## src/rtl/line_fill_responder_if.sv

```systemverilog
// Valid/ready stream bundle used for the line-fill request and response channels.
// master drives tvalid/tdata, slave drives tready.
interface line_fill_responder_if #(
    parameter int DW = 48
);
    logic          tvalid;
    logic          tready;
    logic [DW-1:0] tdata;

    modport master (output tvalid, output tdata, input tready);
    modport slave  (input tvalid, input tdata, output tready);
endinterface

```

## src/rtl/line_fill_responder.sv

```systemverilog
// Line-fill responder: issues fixed-latency line memory reads for cache fill requests
// and returns the lines in order through a credit-limited FWFT response FIFO.
// Optional performance counters are enabled with `define LINE_FILL_PERF_EN.
module line_fill_responder #(
    parameter int ADDR_WIDTH      = 48,
    parameter int DATA_WIDTH      = 512,
    parameter int MEM_LATENCY     = 2,
    parameter int MAX_OUTSTANDING = 4
) (
    input  logic                     clk,
    input  logic                     rstn,
    line_fill_responder_if.slave     line_req_stream,
    line_fill_responder_if.master    line_rsp_stream,
    output logic                     mem_rd_en,
    output logic [ADDR_WIDTH-1:0]    mem_rd_addr,
    input  logic [DATA_WIDTH-1:0]    mem_rd_data
`ifdef LINE_FILL_PERF_EN
    ,
    output logic [31:0]              perf_req_cnt,
    output logic [31:0]              perf_stall_cnt
`endif
);

    localparam int                IDX_W   = $clog2(MAX_OUTSTANDING);
    localparam int                OCC_W   = IDX_W + 1;
    localparam logic [OCC_W-1:0]  OCC_MAX = OCC_W'(MAX_OUTSTANDING);

    logic                    accept;
    logic                    pop;
    logic                    fifo_wr;
    logic                    fifo_empty;
    logic                    ready_reg;
    logic [OCC_W-1:0]        occ_reg;
    logic [OCC_W-1:0]        occ_next;
    logic [MEM_LATENCY-1:0]  inflight_reg;
    // Pointers carry one extra wrap bit so full and empty are distinguishable.
    logic [OCC_W-1:0]        wr_ptr_reg;
    logic [OCC_W-1:0]        rd_ptr_reg;
    logic [DATA_WIDTH-1:0]   fifo_mem [MAX_OUTSTANDING];

    // Request side: ready comes only from a flop, never from the consumer's tready.
    assign line_req_stream.tready = ready_reg;
    assign accept      = line_req_stream.tvalid & ready_reg;
    assign mem_rd_en   = accept;
    assign mem_rd_addr = accept ? line_req_stream.tdata : '0;

    // In-flight tracking: one valid bit per memory pipeline stage.
    always_ff @(posedge clk) begin
        if (!rstn) begin
            inflight_reg <= '0;
        end else begin
            inflight_reg[0] <= accept;
            for (int i = 1; i < MEM_LATENCY; i++) begin
                inflight_reg[i] <= inflight_reg[i-1];
            end
        end
    end

    assign fifo_wr = inflight_reg[MEM_LATENCY-1];

    // Response FIFO, first-word-fall-through.
    assign fifo_empty             = (wr_ptr_reg == rd_ptr_reg);
    assign line_rsp_stream.tvalid = ~fifo_empty;
    assign line_rsp_stream.tdata  = fifo_mem[rd_ptr_reg[IDX_W-1:0]];
    assign pop                    = ~fifo_empty & line_rsp_stream.tready;

    always_ff @(posedge clk) begin
        if (fifo_wr) begin
            fifo_mem[wr_ptr_reg[IDX_W-1:0]] <= mem_rd_data;
        end
    end

    // Credits cover both in-flight reads and FIFO entries, so the FIFO cannot overflow.
    always_comb begin
        occ_next = occ_reg;
        if (accept && !pop) begin
            occ_next = occ_reg + OCC_W'(1);
        end else if (!accept && pop) begin
            occ_next = occ_reg - OCC_W'(1);
        end
    end

    always_ff @(posedge clk) begin
        if (!rstn) begin
            wr_ptr_reg <= '0;
            rd_ptr_reg <= '0;
            occ_reg    <= '0;
            ready_reg  <= 1'b0;
        end else begin
            if (fifo_wr) begin
                wr_ptr_reg <= wr_ptr_reg + OCC_W'(1);
            end
            if (pop) begin
                rd_ptr_reg <= rd_ptr_reg + OCC_W'(1);
            end
            occ_reg   <= occ_next;
            ready_reg <= (occ_next < OCC_MAX);
        end
    end

    always_ff @(posedge clk) begin
        if (rstn && fifo_wr) begin
            assert ((wr_ptr_reg - rd_ptr_reg) < OCC_MAX);
        end
    end

`ifdef LINE_FILL_PERF_EN
    always_ff @(posedge clk) begin
        if (!rstn) begin
            perf_req_cnt   <= '0;
            perf_stall_cnt <= '0;
        end else begin
            if (accept && (perf_req_cnt != 32'hFFFF_FFFF)) begin
                perf_req_cnt <= perf_req_cnt + 32'd1;
            end
            if (line_req_stream.tvalid && !ready_reg && (perf_stall_cnt != 32'hFFFF_FFFF)) begin
                perf_stall_cnt <= perf_stall_cnt + 32'd1;
            end
        end
    end
`endif

endmodule

```

## src/flat_wrapper.sv

```systemverilog
// flat-port wrapper written by rule: the top's interface ports become plain ports
module line_fill_responder_flat 
#(
    parameter int ADDR_WIDTH      = 48,
    parameter int DATA_WIDTH      = 512,
    parameter int MEM_LATENCY     = 2,
    parameter int MAX_OUTSTANDING = 4
)
  (clk, rstn, mem_rd_en, mem_rd_addr, mem_rd_data, line_req_stream_tvalid, line_req_stream_tdata, line_req_stream_tready, line_rsp_stream_tvalid, line_rsp_stream_tdata, line_rsp_stream_tready);
  line_fill_responder_if #(.DW((48))) line_req_stream_i ();
  line_fill_responder_if #(.DW((512))) line_rsp_stream_i ();
  input  logic clk;
  input  logic rstn;
  output logic mem_rd_en;
  output logic [ADDR_WIDTH-1:0] mem_rd_addr;
  input  logic [DATA_WIDTH-1:0] mem_rd_data;
  input wire logic [$bits(line_req_stream_i.tvalid)-1:0] line_req_stream_tvalid;
  input wire logic [$bits(line_req_stream_i.tdata)-1:0] line_req_stream_tdata;
  output wire logic [$bits(line_req_stream_i.tready)-1:0] line_req_stream_tready;
  output wire logic [$bits(line_rsp_stream_i.tvalid)-1:0] line_rsp_stream_tvalid;
  output wire logic [$bits(line_rsp_stream_i.tdata)-1:0] line_rsp_stream_tdata;
  input wire logic [$bits(line_rsp_stream_i.tready)-1:0] line_rsp_stream_tready;
  assign line_req_stream_i.tvalid = line_req_stream_tvalid;
  assign line_req_stream_i.tdata = line_req_stream_tdata;
  assign line_req_stream_tready = line_req_stream_i.tready;
  assign line_rsp_stream_tvalid = line_rsp_stream_i.tvalid;
  assign line_rsp_stream_tdata = line_rsp_stream_i.tdata;
  assign line_rsp_stream_i.tready = line_rsp_stream_tready;
  line_fill_responder #(.ADDR_WIDTH(ADDR_WIDTH), .DATA_WIDTH(DATA_WIDTH), .MEM_LATENCY(MEM_LATENCY), .MAX_OUTSTANDING(MAX_OUTSTANDING)) u_core (.clk(clk), .rstn(rstn), .line_req_stream(line_req_stream_i), .line_rsp_stream(line_rsp_stream_i), .mem_rd_en(mem_rd_en), .mem_rd_addr(mem_rd_addr), .mem_rd_data(mem_rd_data));
endmodule
```

## config.mk

```make
export PLATFORM = ihp-sg13g2
export DESIGN_NAME = line_fill_responder_flat
export DESIGN_NICKNAME = d
export VERILOG_FILES = /design/src/rtl/line_fill_responder_if.sv /design/src/rtl/line_fill_responder.sv /design/src/flat_wrapper.sv
export SDC_FILE = /design/constraint.sdc
export NUM_CORES = 1
export LEC_CHECK = 0
export BUFFER_PORTS_ARGS = -buffer_cell sg13g2_buf_1
export CAP_MARGIN = 40
export CORE_MARGIN = 20
export CORE_UTILIZATION = 52
export CTS_CLUSTER_DIAMETER = 50
export DETAILED_ROUTE_END_ITERATION = 8
export GPL_TIMING_DRIVEN = 0
export PLACE_DENSITY = 0.87
export SLEW_MARGIN = 20
export SYNTH_ARGS = -nofsm -noshare
export SYNTH_HDL_FRONTEND = slang
export SYNTH_SLANG_ARGS = --single-unit
```

## constraint.sdc

```tcl
create_clock -name clk -period 1 [get_ports clk]
set_input_delay 0 -clock clk [delete_from_list [all_inputs] [get_ports clk]]
set_output_delay 0 -clock clk [all_outputs]
set_load 0.01 [all_outputs]
```

==> results.json, run 1 <==
{
  "status": "finished, violations left",
  "violations": "max-fanout violations, negative setup slack",
  "die_area_mm2": 0.360,
  "r2r_start": "u_core.wr_ptr_reg[0]$_SDFFE_PN0P_",
  "reg2reg_depth": 7,
  "cp_max_fo": 8,
  "pre_cts_ws_ps": -962,
  "fmax_ghz": 0.612,
  "grt_pass1_wl_mm": 627,
  "ys_ff_latch": 2062,
  "setup_violations": 2602,
  "dpl.hpwl_mm": 284,
  "grt_max_degree": 17,
  "final_cell_area_mm2": 0.229,
  "p_leak_nw": 7800,
  "p_total_mw": 258,
  "start_util_pct": 52.5,
  "yosysMostFrequentCell": "dfrbpq_1",
  "wirelength_mm": 490,
  "row_count": 147,
  "htree_levels": 6,
  "drt-initial-drc-count": 6731,
  "clkSinkCount": 2062,
  "postRouteAntennaNets": 0,
  "ys.flop_type": "dfrbpq_1",
  "die_w_um": 600,
  "wl_metal3_mm": 182,
  "port_buffers": 1123,
  "gr-usage-all-layers_pct": 15.4,
  "drv_fanout": 1,
  "syn_inst": 5109,
  "largest_reg_flops": 2048,
  "synthTopCellsByCount": "2,062 x dfrbpq_1, 2,051 x mux2_1, 512 x mux4_1, 197 x buf_2, 75 x buf_4",
  "dp.cells": 8605,
  "cap_viol_max_count": 0,
  "critPathLaunch": "u_core.wr_ptr_reg[0]$_SDFFE_PN0P_",
  "nFillCells": 10050,
  "setup_ws_ps": -635,
  "avgSynthCellArea_um2": 31.9,
  "period_share_pct": 163,
  "slew_viol_final": 0,
  "place.gp.congestion": 0.631,
  "ff2ff_setup_slack_ps": -630,
  "wl_metal2_mm": 256,
  "fin_skew_ps": 20.2,
  "ir_drop_mv": 58.3,
  "tightestPinTransition_ps": 385,
  "synth_area_mm2": 0.163,
  "timing.final.hold_violations": 0,
  "fin_cells": 9844,
  "highest_layer": "Metal5",
  "clkTransAtPathRegs_ps": 20,
  "worst_setup_path_start_kind": "register",
  "layout.nets": 10225,
  "yosysTopAreaCellShare_pct": 61.9,
  "ys_seq_area_share_pct": 61.9,
  "tap_cells": 0,
  "route.detailed.drc": 0,
  "cts_tree": "done",
  "route.metal4.wl_mm": 50.2,
  "cp-end-kind": "register",
  "clock_latency_ps": 470,
  "antenna_found_initial": 19,
  "r2r-end": "u_core.fifo_mem[3][92]$_DFFE_PP_",
  "grt_pass1_vias": 66342,
  "powerDensity_mw_per_mm2": 1130,
  "synthDistinctLibCells": 27,
  "dpl_cell_area_mm2": 0.190,
  "holdPathStages": 3,
  "synth_warnings": 1,
  "cp_data_required_time_ps": 1320,
  "ios": 1127,
  "crit_end": "u_core.fifo_mem[3][92]$_DFFE_PP_",
  "hold_slack_ps": 155,
  "yosys-top-cells-area": "dfrbpq_1 62%, mux2_1 23%, mux4_1 12%, buf_2 1.1%, buf_4 0.67%",
  "min_period_ps": 1630,
  "cts_buffer_depth": 4,
  "rsz0062_at_grt": "yes",
  "setup_tns_ps": -964600,
  "hp-class": "in2reg",
  "via_count": 67364,
  "syn2layout_area_growth_pct": 40.1,
  "slew_headroom_pct": 84.7,
  "finish.utilization_pct": 73.5,
  "crit_arrival_ps": 1960,
  "cts-root-buf": "buf_16",
  "yosys.area.top_type": "dfrbpq_1",
  "drtPass1Iterations": 7,
  "worstSetupPathType": "reg2reg",
  "drive_gt1_share_pct": 14.1,
  "cts_buffers": 396,
  "wl_per_cell_um": 49.7,
  "core_area_mm2": 0.311,
  "vias_per_cell": 6.84,
  "grt-ovfl-total": 0,
  "die_h_um": 600
}
worst min path at each step:
| stage | start | endpoint | slack, ps |
|---|---|---|---|
| final | mem_rd_data[150] | u_core.fifo_mem[3][150]$_DFFE_PP_ | 150 |
| after global routing | mem_rd_data[180] | u_core.fifo_mem[3][180]$_DFFE_PP_ | -3 |
| after CTS | mem_rd_data[261] | u_core.fifo_mem[0][261]$_DFFE_PP_ | 0.3 |
| after detailed placement | rstn | u_core.inflight_reg[0]$_SDFF_PN0_ | 200 |
| after global placement | rstn | u_core.inflight_reg[0]$_SDFF_PN0_ | 200 |
| after floorplan | line_req_stream_tdata[0] | mem_rd_addr[0] | 70 |
placed cells by master, fill, tap and decap left out:
cell type      netlist  routed
nand2b_1             1       1
mux2_1            2051    2051
dfrbpq_1          2062    2058
nand3b_1             2       2
inv_2                0      57
nor3_2               1       2
o21ai_1              2       2
xnor2_1              3       3
nand4_1              2       2
a221oi_1             2       2
nor3_1               2       1
buf_1               59    1027
xor2_1               5       5
dlygate4sd3_1        0     590
mux2_2               2       2
dfrbpq_2             0       4
buf_16               2     568
and2_1              55      50
nor2_1              10      10
buf_4               75     151
antennanp            0       4
a21oi_1              5       5
inv_1                3      59
nor4_1               3       3
buf_2              197     331
buf_8               44     250
and2_2               0       5
and3_1               2       2
nand3_1              4       4
inv_4                2      19
mux4_1             512     512
tiehi                1    2062
logic make-up after synthesis:
family | Yosys count | share of synthesized area, %
compound gates | 9 | 0.0567
mux | 2565 | 34.8
buf+inv | 382 | 2.74
other cells | 1 | 0.00445
simple gates | 82 | 0.464
flops | 2062 | 61.9
xor+xnor | 8 | 0.0711
power by group:
group / total, mW / switching, mW / internal, mW
sequential: 130 / 5.60 / 124
clock: 94.1 / 31.1 / 62.9
combinational: 34.3 / 15.9 / 18.3
final cells by class:
class	instances	area, um^2	share of cell area (%)
Sequential cell	2062	101000	44.2
Antenna cell	4	21.8	0.00952
Timing Repair Buffer	2097	25900	11.3
Tie cell	2062	15000	6.55
Multi-Input combinational cell	2664	57700	25.3
Buffer	373	8620	3.77
Clock buffer	447	19500	8.52
Inverter	5	39.9	0.0175
Clock inverter	130	902	0.394
worst max-delay path, cell delays in order, from the launching register on:
cell and delay (ps):
dfrbpq_2 200, buf_16 80, nand3_1 40, buf_4 120, buf_1 310, buf_2 200
buf_1 280, mux2_1 270
per-layer routing:
metal	global-route usage, %	vias to the layer above
Metal1	-	28787
Metal2	39.8	34041
Metal5	0.0391	-
Metal3	21.5	4407
Metal4	2.28	129
timing repair:
| item | CTS | global route |
|---|---|---|
| setup buffers | 13 | 56 |
| hold buffers | 590 | 0 |
| pin swaps | 1 | 13 |
| setup endpoints to repair | 2616 | 2620 |
| gates resized for setup | 772 | 438 |
| hold endpoints to repair | 2062 | 0 |
Power figures use the tool's default switching activity.
==> run 2, diff against run 1 <==
BUFFER_PORTS_ARGS = not set   (was -buffer_cell sg13g2_buf_1)
CORE_UTILIZATION = 40   (was 52)
DONT_BUFFER_PORTS = 1   (was not set)
PLACE_DENSITY = 0.68   (was 0.87)
REMOVE_ABC_BUFFERS = 1   (was not set)
==> results.json, run 2 (synthesis gave the netlist of run 1 again) <==
{
  "status": "finished, violations left",
  "violations": "max-fanout violations, negative setup slack",
  "internal_power_mw": 213,
  "ir_drop_mv": 30.4,
  "cts_buffer_depth": 4,
  "cp_max_fo": 8,
  "grt_pass1_vias": 59753,
  "dpl.hpwl_mm": 278,
  "largest_reg_flops": 2048,
  "die_area_mm2": 0.461,
  "cp_data_required_time_ps": 1340,
  "crit_arrival_ps": 1980,
  "combPwrFrac_pct": 10.6,
  "vias_per_cell": 5.92,
  "dpl_cell_area_mm2": 0.178,
  "slew_headroom_pct": 84.5,
  "port_buffers": 0,
  "timing.final.hold_violations": 0,
  "clkSinkCount": 2062,
  "die_w_um": 679,
  "wl_metal3_mm": 169,
  "min_period_ps": 1630,
  "p_leak_nw": 13600,
  "diodes": 0,
  "pwr-share-seq_pct": 49.3,
  "cap_viol_max_count": 0,
  "grt_pass1_wl_mm": 534,
  "fmax_ghz": 0.612,
  "drive_gt1_share_pct": 12.0,
  "layout.nets": 9460,
  "route.metal4.wl_mm": 6.42,
  "start_util_pct": 40.3,
  "hp-class": "in2out",
  "via_count": 54268,
  "rsz0062_at_grt": "yes",
  "dp.cells": 7370,
  "wl_metal2_mm": 203,
  "period_share_pct": 163,
  "final_cell_area_mm2": 0.227,
  "htree_levels": 6,
  "die_h_um": 679,
  "route.detailed.drc": 0,
  "tightestPinTransition_ps": 389,
  "powerDensity_mw_per_mm2": 1150,
  "fin_cells": 9161,
  "clkTransAtPathRegs_ps": 20,
  "cts_buffers": 416,
  "pwr-share-clk_pct": 40.1,
  "cts_tree": "done",
  "grt-ovfl-total": 0,
  "finish.utilization_pct": 56.0,
  "final_common_cell": "tiehi",
  "antenna_found_initial": 2,
  "ios": 1127,
  "drt-initial-drc-count": 2311,
  "wl_per_cell_um": 41.3,
  "tap_cells": 0,
  "place.gp.congestion": 0.610,
  "worstSetupPathType": "reg2reg",
  "drv_fanout": 1,
  "cts-root-buf": "buf_16",
  "clock_latency_ps": 480,
  "wirelength_mm": 378,
  "syn2layout_area_growth_pct": 39.2,
  "grt_max_degree": 17,
  "layout_common_cells": "2,062 x tiehi, 2,056 x dfrbpq_1, 2,051 x mux2_1, 1,028 x dlygate4sd3_1, 614 x buf_16",
  "worst_setup_path_start_kind": "register",
  "p_sw_mw": 47.7,
  "slew_viol_final": 0,
  "switching_share_pct": 18.3,
  "row_count": 168,
  "setup_ws_ps": -634,
  "setup_violations": 2597,
  "postRouteAntennaNets": 0,
  "ff2ff_setup_slack_ps": -630,
  "fin_skew_ps": 18.0,
  "gr-usage-all-layers_pct": 10.1,
  "drtPass1Iterations": 6,
  "cp-end-kind": "register",
  "core_area_mm2": 0.405
}
[run 2: cell types whose count changed in the layout (fill, tap and decap cells not counted), moves of 9 or more]
cell and change:
buf_16 +46, dlygate4sd3_1 +438, inv_1 +9, buf_1 -830, buf_8 -70, buf_4 -110, inv_2 +17, buf_2 -186
[run 2: per-stage QoR]
| stage | worst slack [ps] | hold slack [ps] | power [mW] | setup TNS (ps) |
|---|---|---|---|---|
| detailed placement | -1920 | 80.0 | 152 | -2804250 |
| global route | -789 | 13.3 | 267 | -1290120 |
| floorplan | -24810 | 70.7 | 148 | - |
| global placement | -46720 | 83.3 | 145 | - |
| finish | -634 | 78.0 | 261 | -962940 |
| CTS | -760 | 0.505 | 260 | -1339610 |
[run 2: final timing paths]
kind,start,to,cells past startpoint
hold reg to reg,u_core.inflight_reg[0]$_SDFF_PN0_,u_core.inflight_reg[1]$_SDFF_PN0_,1
hold / removal,line_req_stream_tdata[14],mem_rd_addr[14],1
setup reg to reg,u_core.wr_ptr_reg[0]$_SDFFE_PN0P_,u_core.fifo_mem[1][413]$_DFFE_PP_,8
setup / recovery,u_core.wr_ptr_reg[0]$_SDFFE_PN0P_,u_core.fifo_mem[1][413]$_DFFE_PP_,8
[run 2: metal layers]
metal,vias to the layer above,track usage [%],part of all wire [%]
Metal1,27329,-,-
Metal2,26261,24.4,54
Metal3,674,16.6,45
Metal4,4,0.248,1.7
Metal5,-,0,0.0056
[run 2: cell type report]
type | count | area [um^2]
multi-input combinational | 2664 | 57800
timing repair buffer | 1685 | 29600
fill | 18475 | 178000
clock inverter | 163 | 1150
sequential | 2062 | 101000
clock buffer | 520 | 22700
tie | 2062 | 15000
inverter | 5 | 39.9
[run 2: power groups by stage]
stage | registers, mW | clock network (mW) | logic [mW]
2_1_floorplan | 125 | 0 | 22.2
4_1_cts | 128 | 105 | 27.5
6_report | 128 | 104 | 27.5
3_5_place_dp | 129 | 0 | 22.7
3_3_place_gp | 123 | 0 | 22.3
5_1_grt | 129 | 108 | 29.3
[run 2: worst max-delay path, cell delays in order, from the launching register on]
cell	delay, ps
dfrbpq_2	200
buf_2	90
nand3b_1	70
buf_8	100
buf_2	190
buf_2	230
buf_1	210
buf_2	230
mux2_1	200
[run 2: what timing repair did]
action / in CTS / in global routing
setup buffers: 55 / 29
hold buffers: 1026 / 2
pin swaps: 6 / 1
endpoints found under the hold margin: 2062 / 8
cloned: 0 / 0
gates resized for setup: 902 / 188
setup endpoints to repair: 2619 / 2611
